$ cat src/rtl/instruction_fetch.sv
// instruction_fetch: holds the PC, fetches words over req/ack,
// hands them to decode over valid/ready and steps the PC.
// Ports: iClk, iRst (sync, active-high)
//   imem  : oMemReq, oMemAddr, iMemAck, iMemData
//   decode: oValid, iReady, oInstruction, oPC, iPCSrc, iImmExt
//   status: oFault (sticky misaligned PC), oFetchCount
module instruction_fetch #(
  parameter logic [31:0] RESET_PC    = 32'h0000_0000,
  parameter int          COUNT_WIDTH = 32
) (
  input  logic                   iClk,
  input  logic                   iRst,
  output logic                   oMemReq,
  output logic [31:0]            oMemAddr,
  input  logic                   iMemAck,
  input  logic [31:0]            iMemData,
  output logic                   oValid,
  input  logic                   iReady,
  output logic [31:0]            oInstruction,
  output logic [31:0]            oPC,
  input  logic                   iPCSrc,
  input  logic [31:0]            iImmExt,
  output logic                   oFault,
  output logic [COUNT_WIDTH-1:0] oFetchCount
);

  typedef enum logic [1:0] {
    START,
    FETCH,
    HOLD,
    FAULT
  } state_t;

  state_t                 r_state;
  state_t                 w_next;
  logic [31:0]            r_pc;
  logic [31:0]            r_instr;
  logic [COUNT_WIDTH-1:0] r_count;
  logic [31:0]            w_target;
  logic                   w_misal;
  logic                   w_fire;
  logic                   w_capture;

  always_comb begin
    w_next    = r_state;
    w_fire    = 1'b0;
    w_capture = 1'b0;
    w_target  = iPCSrc ? r_pc + iImmExt
                       : r_pc + 32'd4;
    w_misal   = |w_target[1:0];
    unique case (r_state)
      START: w_next = FETCH;
      FETCH: begin
        if (iMemAck) begin
          w_capture = 1'b1;
          w_next    = HOLD;
        end
      end
      HOLD: begin
        if (iReady) begin
          w_fire = 1'b1;
          w_next = w_misal ? FAULT : FETCH;
        end
      end
      FAULT: w_next = FAULT;
      default: w_next = START;
    endcase
  end

  always_ff @(posedge iClk) begin
    if (iRst) begin
      r_state <= START;
      r_pc    <= RESET_PC;
      r_instr <= '0;
      r_count <= '0;
    end else begin
      r_state <= w_next;
      if (w_capture) begin
        r_instr <= iMemData;
      end
      if (w_fire) begin
        r_count <= r_count + COUNT_WIDTH'(1);
        // a misaligned target leaves the last good PC visible
        if (!w_misal) begin
          r_pc <= w_target;
        end
      end
    end
  end

  assign oMemReq      = (r_state == FETCH);
  assign oValid       = (r_state == HOLD);
  assign oFault       = (r_state == FAULT);
  assign oMemAddr     = r_pc;
  assign oPC          = r_pc;
  assign oInstruction = r_instr;
  assign oFetchCount  = r_count;

endmodule

$ cat config.mk
export PLATFORM = ihp-sg13g2
export DESIGN_NAME = instruction_fetch
export DESIGN_NICKNAME = d
export VERILOG_FILES = /design/src/rtl/instruction_fetch.sv
export SDC_FILE = /design/constraint.sdc
export NUM_CORES = 1
export LEC_CHECK = 0
export BUFFER_PORTS_ARGS = -buffer_cell sg13g2_buf_2
export CORE_MARGIN = 25
export CORE_UTILIZATION = 58
export CTS_CLUSTER_DIAMETER = 50
export DETAILED_ROUTE_END_ITERATION = 7
export GPL_ROUTABILITY_DRIVEN = 0
export PLACE_DENSITY = 0.95
export SLEW_MARGIN = 10
export SYNTH_ARGS = -nofsm -noshare
export SYNTH_HDL_FRONTEND = slang
export SYNTH_SLANG_ARGS = --single-unit
$ cat constraint.sdc
create_clock -name iClk -period 5.1 [get_ports iClk]
set_clock_uncertainty 0.1 [all_clocks]
set_input_delay 0.51 -clock iClk [delete_from_list [all_inputs] [get_ports iClk]]
set_output_delay 0.51 -clock iClk [all_outputs]
set_load 0.01 [all_outputs]
# Word-level counts from Yosys, hierarchy flattened
# Index checks and enable logic that the tools add are counted.
# word_totals
elab_cells	26
regBits	98
# op_classes
n_reduce_logical	4
muxes	9
addsub	3
bitwise	1
n_eq_ne	5
# ops
operator	count
adder 32 x 1 -> 32 bit, second input constant	1
adder 32 x 3 -> 32 bit, second input constant	1
adder 32 bit	1
two-way mux 32 bit	1
one-hot mux 2 bit (4 select lines)	1
two-way mux 2 bit	3
== test 2 bit, second input constant	2
two-way mux 1 bit	4
!= test 2 x 1 -> 1 bit, second input constant	2
AND reduction 2 bit	2
== test 2 x 1 -> 1 bit, second input constant	1
zero test 2 bit	1
OR reduction 2 bit	1
inverter 1 bit	1

# Logic depth before layout (Yosys ltp)
# Gate-level depths: netlist (run 1).
# depth
depth_word	6
mapped_depth	18

# Worst setup path after synthesis (run 1)
# OpenSTA, ideal clock, no wires.
# synth_path
kind	in2reg
from	input iReady
to	register r_count[31] (netlist: oFetchCount[31])
setup_slack_ns	2.111
arrival_time_ns	2.769
t_required_ns	4.880
stages	17
n_path_buf	4
setup_ns	0.120
cell_sequence	nand3b_1 > buf_4 > nor3_2 > and4_2 > and4_1 > and3_1 > buf_2 > and4_1 > buf_4 > and4_2 > and4_1 > and4_1 > and4_1 > buf_2 > nand4_1 > xor2_1 > nor2_2
# synth_via
elab_chain_len	2
# synth_rtl
item	line	text
from (decl)	18	input logic iReady,
two-way mux 1 bit	60	if (iReady) begin
two-way mux 1 bit	51	unique case (r_state)
to (signal assigned)	82	r_count <= r_count + COUNT_WIDTH'(1);
to (decl)	38	logic [COUNT_WIDTH-1:0] r_count;
# Every way passes these cells.
# A chain may end at the register's enable or synchronous reset.

# Worst setup path after layout (run 1)
# Ends and elaborated chain as after synthesis.

==> summary.md, run 1 <==
| Metric | Value |
|---|---|
| Die Area | 36600 um^2 |
| Slowest cell on the critical path | nand3b_1 |
| Initial antenna violation count | 0 |
| Post-route DRC | 0 |
| Part of the Yosys area used for sequential elements | roughly 41% |
| Worst endpoint required time | between 5 and 6 ns |
| Lkg Pwr | 407 nW |
| Share of cells above drive strength 1 | 20.0% |
| Ys Warns | 1 |
| Yosys top cell area share | about 41% |
| Tmin final | roughly 3 ns |
| Initial Utilization | between 50% and 60% |
| First-pass iteration count of the detailed router | 4 |
| Routed Antenna Nets | 0 |
| Count of cell types in the netlist | 33 |
| Synth cell count leaders | nand2_1, nor2_1, dfrbpq_1 |
| Crit path launch | iReady |
| Post-Syn Area | around 12000 um^2 |
| Slew @ Worst Pin | just under 0.4 ns |
| Post-synth top area cell | dfrbpq_1 |
| Die Wd | 191 um |
| R2R cell count | 13 |
| Max_cap viols | 0 |
| H-Tree Depth | 4 |
| Area Growth Syn to Fin | 25.4% |
| Row count | 37 |
| Max IR drop VDD | between 2 and 3 mV |
| Crit Path Max Fanout | 6 |
| Cell mode on critical path | and4_1 |
| # port buffers | between 150 and 200 |
| Critical path cell sequence | buf_2 > nand3b_1 > nor3_2 > and4_2 > and4_1 > and3_1 > and4_1 > and4_2 > and4_1 > and4_1 > and4_1 > nand4_1 > xor2_1 > nor2_2 |
| Post_cts resized | 0 |
| GRT Total Usage | a little under a tenth |
| Hold Path Class | flop to flop |
| Crit Reg-Reg Startpoint | r_state[1] |
| Reg2Reg Setup Slack | roughly 2.1 ns |
| Cell count after synthesis | approximately 800 |
| CP Launch Type | input port |
| Outcome | finished with violations |
| Die height | roughly 190 um |
| Reg-to-Reg End | oFetchCount[31] |
| PwrDens | between 100 and 150 nW/um^2 |
| Clock Latency Late Sink | about 0.29 ns |
| Clk buf depth | 2 |
| Total grt overflow | 0 |
| Cts bufs inserted | 17 |
| Post-CTS Repair Setup Buffers | 0 |
| # diodes | 0 |
| CTS tree | built |
| First-pass GRT wire length | ~40 mm |
| Slew Viols, Final | 0 |
| Number of DRC markers in iteration 0 | ~530 |
| Top FF cell, synth | dfrbpq_1 |
| Final wirelength | about 26 mm |
| Crit path setup slack, layout | approximately 2.1 ns |
| Pin count of the biggest net entering global routing | 17 |
| Max-fanout violation count | 1 |
| Failing checks | max-fanout violations |
| Fin Setup TNS | 0 ns |
| Core area | between 15000 and 20000 um^2 |
| Vias | 5988 |
| Nets@finish | 1159 |
| Vias in the first global route | around 5900 |
| Data arrival time of the worst path | 3.08 ns |
| Critical path class | input port to flop |
| Tcrit/Tclk final | around three fifths |
| Vias per std cell | between 5 and 6 |
| Crit. End Element | flop |
| Final hold violation count | 0 |
| RSZ-0062 raised after global routing | false |
| DP Worst Slack | between 1.5 and 2 ns |
| Syn_area_per_cell | roughly 14 um^2 |
| Clock Pin Slew Worst Setup and Hold Paths | around 0.030 ns |
| Hold Crit Depth | 1 |
| CP Capture Point | oFetchCount[31] |
| # hold bufs at CTS | 0 |
| DP HPWL | 21.5 mm |
| Routed len/inst | 23.7 um |
| Clock sinks | about 100 |
| FMAX | 332 MHz |
| TAP cells | 0 |
| Headroom to the max-slew limit | between 80% and 90% |
| Root buffer cell | buf_8 |
| Setup violators final | 0 |
| #FFs+latches synth | between 90 and 100 |
| Worst path max stage delay | between 0.2 and 0.3 ns |
| I/O pin count | 200 |
| Ranking of synthesized cells by area | dfrbpq_1, xnor2_1, nand2_1 |
==> layout by cell type, fill, tap and decap left out, types with 2 or more instances in the layout <==
| cell | synthesis | routed |
|---|---|---|
| tiehi | 1 | 98 |
| xor2_1 | 33 | 33 |
| nand2b_1 | 5 | 5 |
| buf_1 | 90 | 48 |
| and4_1 | 10 | 10 |
| and2_1 | 15 | 15 |
| a221oi_1 | 10 | 10 |
| a21o_1 | 9 | 9 |
| or4_1 | 3 | 3 |
| or3_1 | 2 | 2 |
| or2_1 | 8 | 8 |
| dfrbpq_1 | 98 | 98 |
| inv_1 | 30 | 44 |
| nor2_1 | 112 | 112 |
| a21oi_1 | 66 | 66 |
| nor4_1 | 14 | 14 |
| nand4_1 | 13 | 13 |
| a22oi_1 | 15 | 15 |
| buf_16 | 0 | 16 |
| and4_2 | 2 | 2 |
| nor2b_1 | 6 | 6 |
| nand3b_1 | 4 | 4 |
| xnor2_1 | 61 | 61 |
| and3_1 | 11 | 11 |
| nand3_1 | 24 | 24 |
| mux2_1 | 5 | 5 |
| nand2_1 | 112 | 112 |
| buf_2 | 3 | 199 |
| o21ai_1 | 39 | 39 |
| nor3_1 | 17 | 17 |
==> registers in the layout, summed over array words and instances, names as in the netlist <==
register / cells
oMemAddr: 32
oFetchCount: 32
oInstruction: 32
r_state: 2
==> worst min-delay path by stage <==
stage,start,end
floorplan,oInstruction[0],oInstruction[0]
global placement,oMemAddr[1],oMemAddr[1]
detailed placement,oMemAddr[1],oMemAddr[1]
CTS,oMemAddr[1],oMemAddr[1]
global route,oMemAddr[1],oMemAddr[1]
finish,oMemAddr[1],oMemAddr[1]
==> critical path: cells and delay by family <==
family | cells | cell delay (ns)
buffers and inverters | 1 | 0.07
xor gates and xnor gates | 1 | 0.13
and+or+nand+nor | 12 | 2.38
==> layer usage <==
metal / global-route usage (%) / routed length, um
Metal4: 0 / 676
Metal2: 23.8 / 13700
Metal3: 15.1 / 11800
Metal5: 0 / 0
==> stage by stage <==
stage                     area, um^2  power (mW)  util (%)  hold WS (ns)  std cells
after floorplan                12300        1.15         -         0.203        920
after global placement         13700        1.20      69.8         0.185       1071
after detailed placement       13700        1.20      69.8         0.187       1071
after CTS                      14500        1.92      74.0         0.197       1102
after global routing           14500        1.97      74.0         0.209       1102
final                          14500        1.91      74.0         0.193       1102
==> power breakdown <==
group	internal (mW)	switching, mW	total, mW
sequential	1.06	0.00746	1.07
clock	0.477	0.237	0.715
combinational	0.0497	0.0768	0.127
total	1.59	0.321	1.91
==> area by class of cell <==
class                   instances  area (um^2)
inverters                      30          163
repair buffers                247         2150
clock inverters                14         76.2
tie cells                      98          711
multi-input cells             598         5890
fillers                       908         5120
clock buffers                  17          749
flip-flops and latches         98         4800
==> kinds of logic (layout without fill, tap and decap cells) <==
logic type	Yosys count	after routing	synth area share, %
flops	98	98	41.4
buf+inv	126	308	7.73
mux	5	5	0.782
xor+xnor	94	94	11.8
compound gates	139	139	11.9
other cells	1	98	0.0626
simple gates	360	360	26.4
Note: power is estimated with default switching activity, not from simulation.
==> run 2: changes to the inputs <==
--- a/config.mk
+++ b/config.mk
@@ -5,13 +5,14 @@
 export SDC_FILE = /design/constraint.sdc
 export NUM_CORES = 1
 export LEC_CHECK = 0
+export ABC_AREA = 1
 export BUFFER_PORTS_ARGS = -buffer_cell sg13g2_buf_2
 export CORE_MARGIN = 25
-export CORE_UTILIZATION = 58
+export CORE_UTILIZATION = 54
 export CTS_CLUSTER_DIAMETER = 50
 export DETAILED_ROUTE_END_ITERATION = 7
 export GPL_ROUTABILITY_DRIVEN = 0
-export PLACE_DENSITY = 0.95
+export PLACE_DENSITY = 0.94
 export SLEW_MARGIN = 10
 export SYNTH_ARGS = -nofsm -noshare
 export SYNTH_HDL_FRONTEND = slang
==> constraint.sdc (replaced) <==
create_clock -name iClk -period 2.9 [get_ports iClk]
set_clock_uncertainty 0.1 [all_clocks]
set_input_delay 0.29 -clock iClk [delete_from_list [all_inputs] [get_ports iClk]]
set_output_delay 0.29 -clock iClk [all_outputs]
set_load 0.01 [all_outputs]
==> run 2 against run 1 <==
The run ends with max-fanout violations, negative setup slack unresolved. Register-to-register slack lost 2.9 ns. Global-route usage grew 3.4 points. Flip-flop and latch count is the same. Die area grew 4.1%. Via count grew 33%.
==> summary.md, run 2 <==
| Metric | Value |
|---|---|
| Vias | 7982 |
| Failing checks | max-fanout violations, negative setup slack |
| First-pass GRT wire length | 56.3 mm |
| Final Hold Slack | 0.101 ns |
| PwrDens | 215 nW/um^2 |
| Headroom to the max-slew limit | between 90% and 100% |
| Top FF cell, synth | dfrbpq_1 |
| Worst endpoint required time | around 3 ns |
| Crit Path Max Fanout | 3 |
| Slowest cell on the critical path | dfrbpq_2 |
| First-pass iteration count of the detailed router | 5 |
| CTS tree | built |
| Post-route DRC | 0 |
| Power Internal | 2.86 mW |
| Part of the Yosys area used for sequential elements | between 40 and 50% |
| Cts bufs inserted | 17 |
| Hold Path Class | input port to flop |
| Final hold violation count | 0 |
| Clk buf depth | 2 |
| Nets@finish | around 1500 |
| Max_cap viols | 0 |
| TAP cells | 0 |
| Max-fanout violation count | 1 |
| Lkg Pwr | 401 nW |
| CP Launch Type | flop |
| Data arrival time of the worst path | 3.76 ns |
| Commonest non-fill, non-tap cell in the layout | buf_1 |
| H-Tree Depth | 4 |
| Outcome | finished with violations |
| # port buffers | between 150 and 200 |
| Routed Antenna Nets | 0 |
| Clk network pwr share | ~37% |
| Gate power share | around a tenth |
| RSZ-0062 raised after global routing | true |
| Clock sinks | just under 100 |
| Post-synth top area cell | dfrbpq_1 |
| Slew Viols, Final | 0 |
| Area Growth Syn to Fin | 44.3% |
| DP HPWL | 22.5 mm |
| Initial Utilization | 54.9% |
| I/O pin count | 200 |
| Most frequent cells in the layout | buf_1, buf_2, inv_1, a21oi_1 |
| Setup violators final | 20 |
| Flop pwr share | between 50% and 60% |
| Finished Layout Cells | around 1400 |
| Crit path setup slack, layout | -0.790 ns |
| Clock Pin Slew Worst Setup and Hold Paths | roughly 0.030 ns |
| Cell mode on critical path | nand2_2 |
| Number of DRC markers in iteration 0 | roughly 680 |
| Total grt overflow | 0 |
| Die Wd | ~200 um |
| Pin count of the biggest net entering global routing | 17 |
| Placed cell count | about 1300 |
| Routed len/inst | 26.1 um |
| Tmin final | ~3.7 ns |
| Slew @ Worst Pin | between 0.2 and 0.25 ns |
| Share of cells above drive strength 1 | 25.9% |
| Final wirelength | about 37 mm |
| FMAX | 271 MHz |
| Top-count cell post-synth | nand2_1 |
| #FFs+latches synth | 98 |
| # diodes | 0 |
| Critical path class | flop to flop |
| Core area | between 20000 and 25000 um^2 |
| Row count | 38 |
| Yosys top cell area share | between 40% and 50% |
| Post-Syn Area | 11400 um^2 |
| Vias in the first global route | 8037 |
| Initial antenna violation count | 0 |
| Total Power | 3.54 mW |
| Tcrit/Tclk final | 127% |
| Crit. End Element | flop |
| Ranking of synthesized cells by area | dfrbpq_1, a21oi_1, nand2_1 |
| GRT Total Usage | between 10 and 15% |
| Die Area | roughly 38000 um^2 |
| Max IR drop VDD | about 3.2 mV |
| # hold bufs at CTS | 0 |
| Synth cell count leaders | nand2_1, inv_1, a21oi_1 |
| Cell count after synthesis | 880 |
| Vias per std cell | between 5 and 6 |
| Clock Latency Late Sink | 0.29 ns |
| Syn_area_per_cell | about 13 um^2 |
| Net switching power | 0.680 mW |
| Ys Warns | 1 |
| Die height | approximately 200 um |
| Fin Setup TNS | -7.43 ns |
| Filler Cell Count | between 800 and 900 |
| Sw Share | between 10% and 20% |
| Count of cell types in the netlist | 25 |
| Worst path max stage delay | between 0.15 and 0.2 ns |
| Root buffer cell | buf_8 |
## run 2: through the flow
| step | setup slack, ns | cell area (um^2) | util [%] |
|---|---|---|---|
| CTS | -0.251 | 16600 | 80.1 |
| global placement | -0.206 | 14400 | 69.4 |
| floorplan | -0.214 | 12100 | - |
| global route | -1.01 | 16500 | 79.3 |
| detailed placement | -0.295 | 14400 | 69.4 |
| finish | -0.790 | 16500 | 79.3 |
## run 2: layout make-up
type / count / area, um^2 / share of cell area, %
Clock inverter: 14 / 76.2 / 0.463
Sequential cell: 98 / 4810 / 29.2
Clock buffer: 17 / 749 / 4.55
Tie cell: 98 / 711 / 4.32
Timing Repair Buffer: 464 / 3840 / 23.3
Multi-Input combinational cell: 572 / 5340 / 32.5
Inverter: 147 / 925 / 5.62
## run 2: worst paths after layout
check | from | end | slack [ns] | cells past startpoint
setup reg to reg | r_state[1] | oFetchCount[31] | -0.79 | 56
hold reg to reg | oInstruction[14] | oInstruction[14] | 0.19 | 2
setup / recovery | r_state[1] | oFetchCount[31] | -0.79 | 56
hold / removal | iMemData[28] | oInstruction[28] | 0.10 | 3
## run 2: power groups by stage
stage	clock (mW)	sequential [mW]	combinational, mW
after detailed placement	0	1.93	0.301
final	1.30	1.91	0.331
after global routing	1.36	1.92	0.365
after CTS	1.29	1.92	0.309
after global placement	0	1.93	0.291
after floorplan	0	1.94	0.168
## run 2: kinds of logic (layout without fill, tap and decap cells)
family / count (synthesis) / in the layout / synth area share (%)
and+or+nand+nor: 390 / 390 / 29.1
buffers and inverters: 209 / 642 / 13.0
AOI/OAI and AO/OA: 177 / 177 / 15.1
DFF: 98 / 98 / 42.1
xor gates and xnor gates: 5 / 5 / 0.637
other: 1 / 98 / 0.0637
## run 2: critical path, delay by kind of cell (launching register included)
| family | cells | cell delay, ns |
|---|---|---|
| buffers and inverters | 21 | 0.75 |
| AO/OA/AOI/OAI | 2 | 0.17 |
| AND/OR/NAND/NOR | 33 | 2.37 |
| flip-flops | 1 | 0.19 |
## run 2: timing repair
| action | in CTS | in global routing |
|---|---|---|
| setup endpoints to repair | 11 | 34 |
| pin swaps | 6 | 26 |
| setup buffers | 187 | 56 |
| gates resized for setup | 21 | 59 |
## run 2: metal layers
layer | track usage [%] | routed length [um] | share of wire [%]
Metal2 | 34.4 | 18900 | 51
Metal4 | 4.63 | 5170 | 14
Metal5 | 0 | 5 | 0.014
Metal3 | 15.2 | 12700 | 34
==> run 3: changes to the inputs <==
--- a/config.mk
+++ b/config.mk
@@ -13,6 +13,7 @@
 export DETAILED_ROUTE_END_ITERATION = 7
 export GPL_ROUTABILITY_DRIVEN = 0
 export PLACE_DENSITY = 0.94
+export SETUP_SLACK_MARGIN = 0.5
 export SLEW_MARGIN = 10
 export SYNTH_ARGS = -nofsm -noshare
 export SYNTH_HDL_FRONTEND = slang
==> run 3 against run 2 <==
The flow still finishes with violations (max-fanout violations, negative setup slack). Clock power about the same. Register-to-register slack got worse by 0.06 ns. Combinational power increased by 12%. Via count increased by 15%. Die area unchanged. Utilization increased by 5.9 points. Critical path depth decreased by 15. Non-clock buffer count increased by 148. Worst setup slack got worse by 0.055 ns.
==> summary.md, run 3 (synthesis gave the netlist of run 2 again) <==
| Metric | Value |
|---|---|
| Slew @ Worst Pin | a little under 0.3 ns |
| Crit. End Element | flop |
| # port buffers | just under 200 |
| Die Area | roughly 38000 um^2 |
| CTS tree | built |
| Crit path setup slack, layout | -0.845 ns |
| Area after DPL | approximately 14000 um^2 |
| Max_cap viols | 0 |
| Hold Path Class | input port to flop |
| # diodes | 0 |
| Root buffer cell | buf_8 |
| Lkg Pwr | between 300 and 400 nW |
| Clock Pin Slew Worst Setup and Hold Paths | 0.03 ns |
| Metal4 Routed Length | 7.01 mm |
| Cell mode on critical path | buf_1 |
| Placed cell count | between 1000 and 1500 |
| TAP cells | 0 |
| Crit Path Max Fanout | 4 |
| Tcrit/Tclk final | 129% |
| Slowest cell on the critical path | dfrbpq_2 |
| R2R cell count | a little over 40 |
| Critical path class | flop to flop |
| Gate power share | between 10% and 20% |
| Flop pwr share | about 53% |
| FMAX | approximately 270 MHz |
| DP HPWL | 22.5 mm |
| Max IR drop VDD | approximately 5.2 mV |
| Data arrival time of the worst path | 3.78 ns |
| RSZ-0062 raised after global routing | true |
| Vias in the first global route | 8027 |
| Slew Viols, Final | 0 |
| DR top layer | Metal5 |
| WL Metal3 | about 14 mm |
| Final wirelength | approximately 42 mm |
| Tmin final | ~3.7 ns |
| Total grt overflow | 0 |
| Initial Utilization | 54.9% |
| Hold Crit Depth | 3 |
| Total Power | ~3.6 mW |
| Clock Latency Late Sink | roughly 0.30 ns |
| Outcome | finished with violations |
| Worst path depth | 41 |
| Headroom to the max-slew limit | 88.1% |
| Max-fanout violation count | 1 |
| Routed Antenna Nets | 0 |
| Vias per std cell | 5.88 |
| Clock sinks | 98 |
| Core area | between 20000 and 25000 um^2 |
| Row count | 38 |
| Final Cell Area | around 18000 um^2 |
| Net switching power | slightly above 0.7 mW |
| Initial antenna violation count | 0 |
| Final Hold Slack | around 0.1 ns |
| Power Internal | 2.89 mW |
| Failing checks | max-fanout violations, negative setup slack |
| First-pass GRT wire length | 55.5 mm |
| Area Growth Syn to Fin | 55.0% |
| Post-route DRC | 0 |
| Worst path bufs/invs | 32 |
| Number of DRC markers in iteration 0 | 1065 |
| Cts bufs inserted | 17 |
| PwrDens | 203 nW/um^2 |
| Die Wd | 195 um |
| Filler Cell Count | roughly 660 |
| Register Area | between 4000 and 5000 um^2 |
| I/O pin count | 200 |
| H-Tree Depth | 4 |
| Final hold violation count | 0 |
| Sum of routed wire segments on Metal2 | about 21 mm |
| Pin count of the biggest net entering global routing | 17 |
| Finished Layout Cells | around 1600 |
| Commonest non-fill, non-tap cell in the layout | buf_1 |
| GRT Total Usage | between 10% and 20% |
| Nets@finish | 1615 |
| Most frequent cells in the layout | buf_1, buf_2, inv_1, a21oi_1, nand2_1 |
| Die height | ~200 um |
| First-pass iteration count of the detailed router | 5 |
| Sw Share | 19.7% |
| Fin util | 85.1% |
| Setup violators final | 30 |
| CP Launch Type | flop |
| Routed len/inst | between 20 and 30 um |
| Crit path max-delay family | buffers and inverters |
| Multi-input logic area | 5380 um^2 |
| # hold bufs at CTS | 0 |
| Vias | ~9200 |
| Share of cells above drive strength 1 | 27.5% |
| Worst endpoint required time | 2.93 ns |
| Clk buf depth | 2 |
| Clk network pwr share | 36.4% |
| Worst path max stage delay | between 0.2 and 0.25 ns |
[run 3: worst paths after layout]
path / from / endpoint / slack, ns
setup / recovery: oMemAddr[1] / oMemAddr[6] / -0.84
hold / removal: iMemData[14] / oInstruction[14] / 0.10
setup reg to reg: oMemAddr[1] / oMemAddr[6] / -0.84
hold reg to reg: oInstruction[1] / oInstruction[1] / 0.19
[run 3: repair_timing]
item                       CTS  global route
gates resized for setup     35            94
setup buffers              244            36
setup endpoints to repair   24            39
pin swaps                   26            37
[run 3: routing by layer]
layer,track usage [%],vias to the layer above
Metal5,0,-
Metal4,2.93,8
Metal3,14.9,881
Metal2,34.8,4158
Metal1,-,4119
[run 3: stage by stage]
step	setup WS, ns	setup TNS (ns)
after global placement	-0.169	-0.883
after CTS	-0.275	-1.81
after global routing	-0.978	-20.61
final	-0.845	-13.88
after detailed placement	-0.325	-2.08
after floorplan	-0.214	-0.551
[run 3: worst register-to-register path: cells and delay by family, from the launching register on]
kind,cells,stage delay [ns]
buf+inv,32,2.35
flops,1,0.22
compound gates,2,0.30
simple gates,7,0.61
[run 3: layout make-up]
cell class	count	area share [%]
clock inverters	14	0.431
clock buffers	18	4.28
multi-input cells	572	30.4
flip-flops and latches	98	27.2
inverters	147	5.31
repair buffers	612	28.3
tie cells	98	4.03
[run 3: power by group through the flow]
stage	clock, mW	combinational (mW)	sequential (mW)
floorplan	0	0.168	1.94
global placement	0	0.291	1.93
detailed placement	0	0.301	1.93
CTS	1.30	0.326	1.92
global route	1.36	0.403	1.92
finish	1.31	0.370	1.92
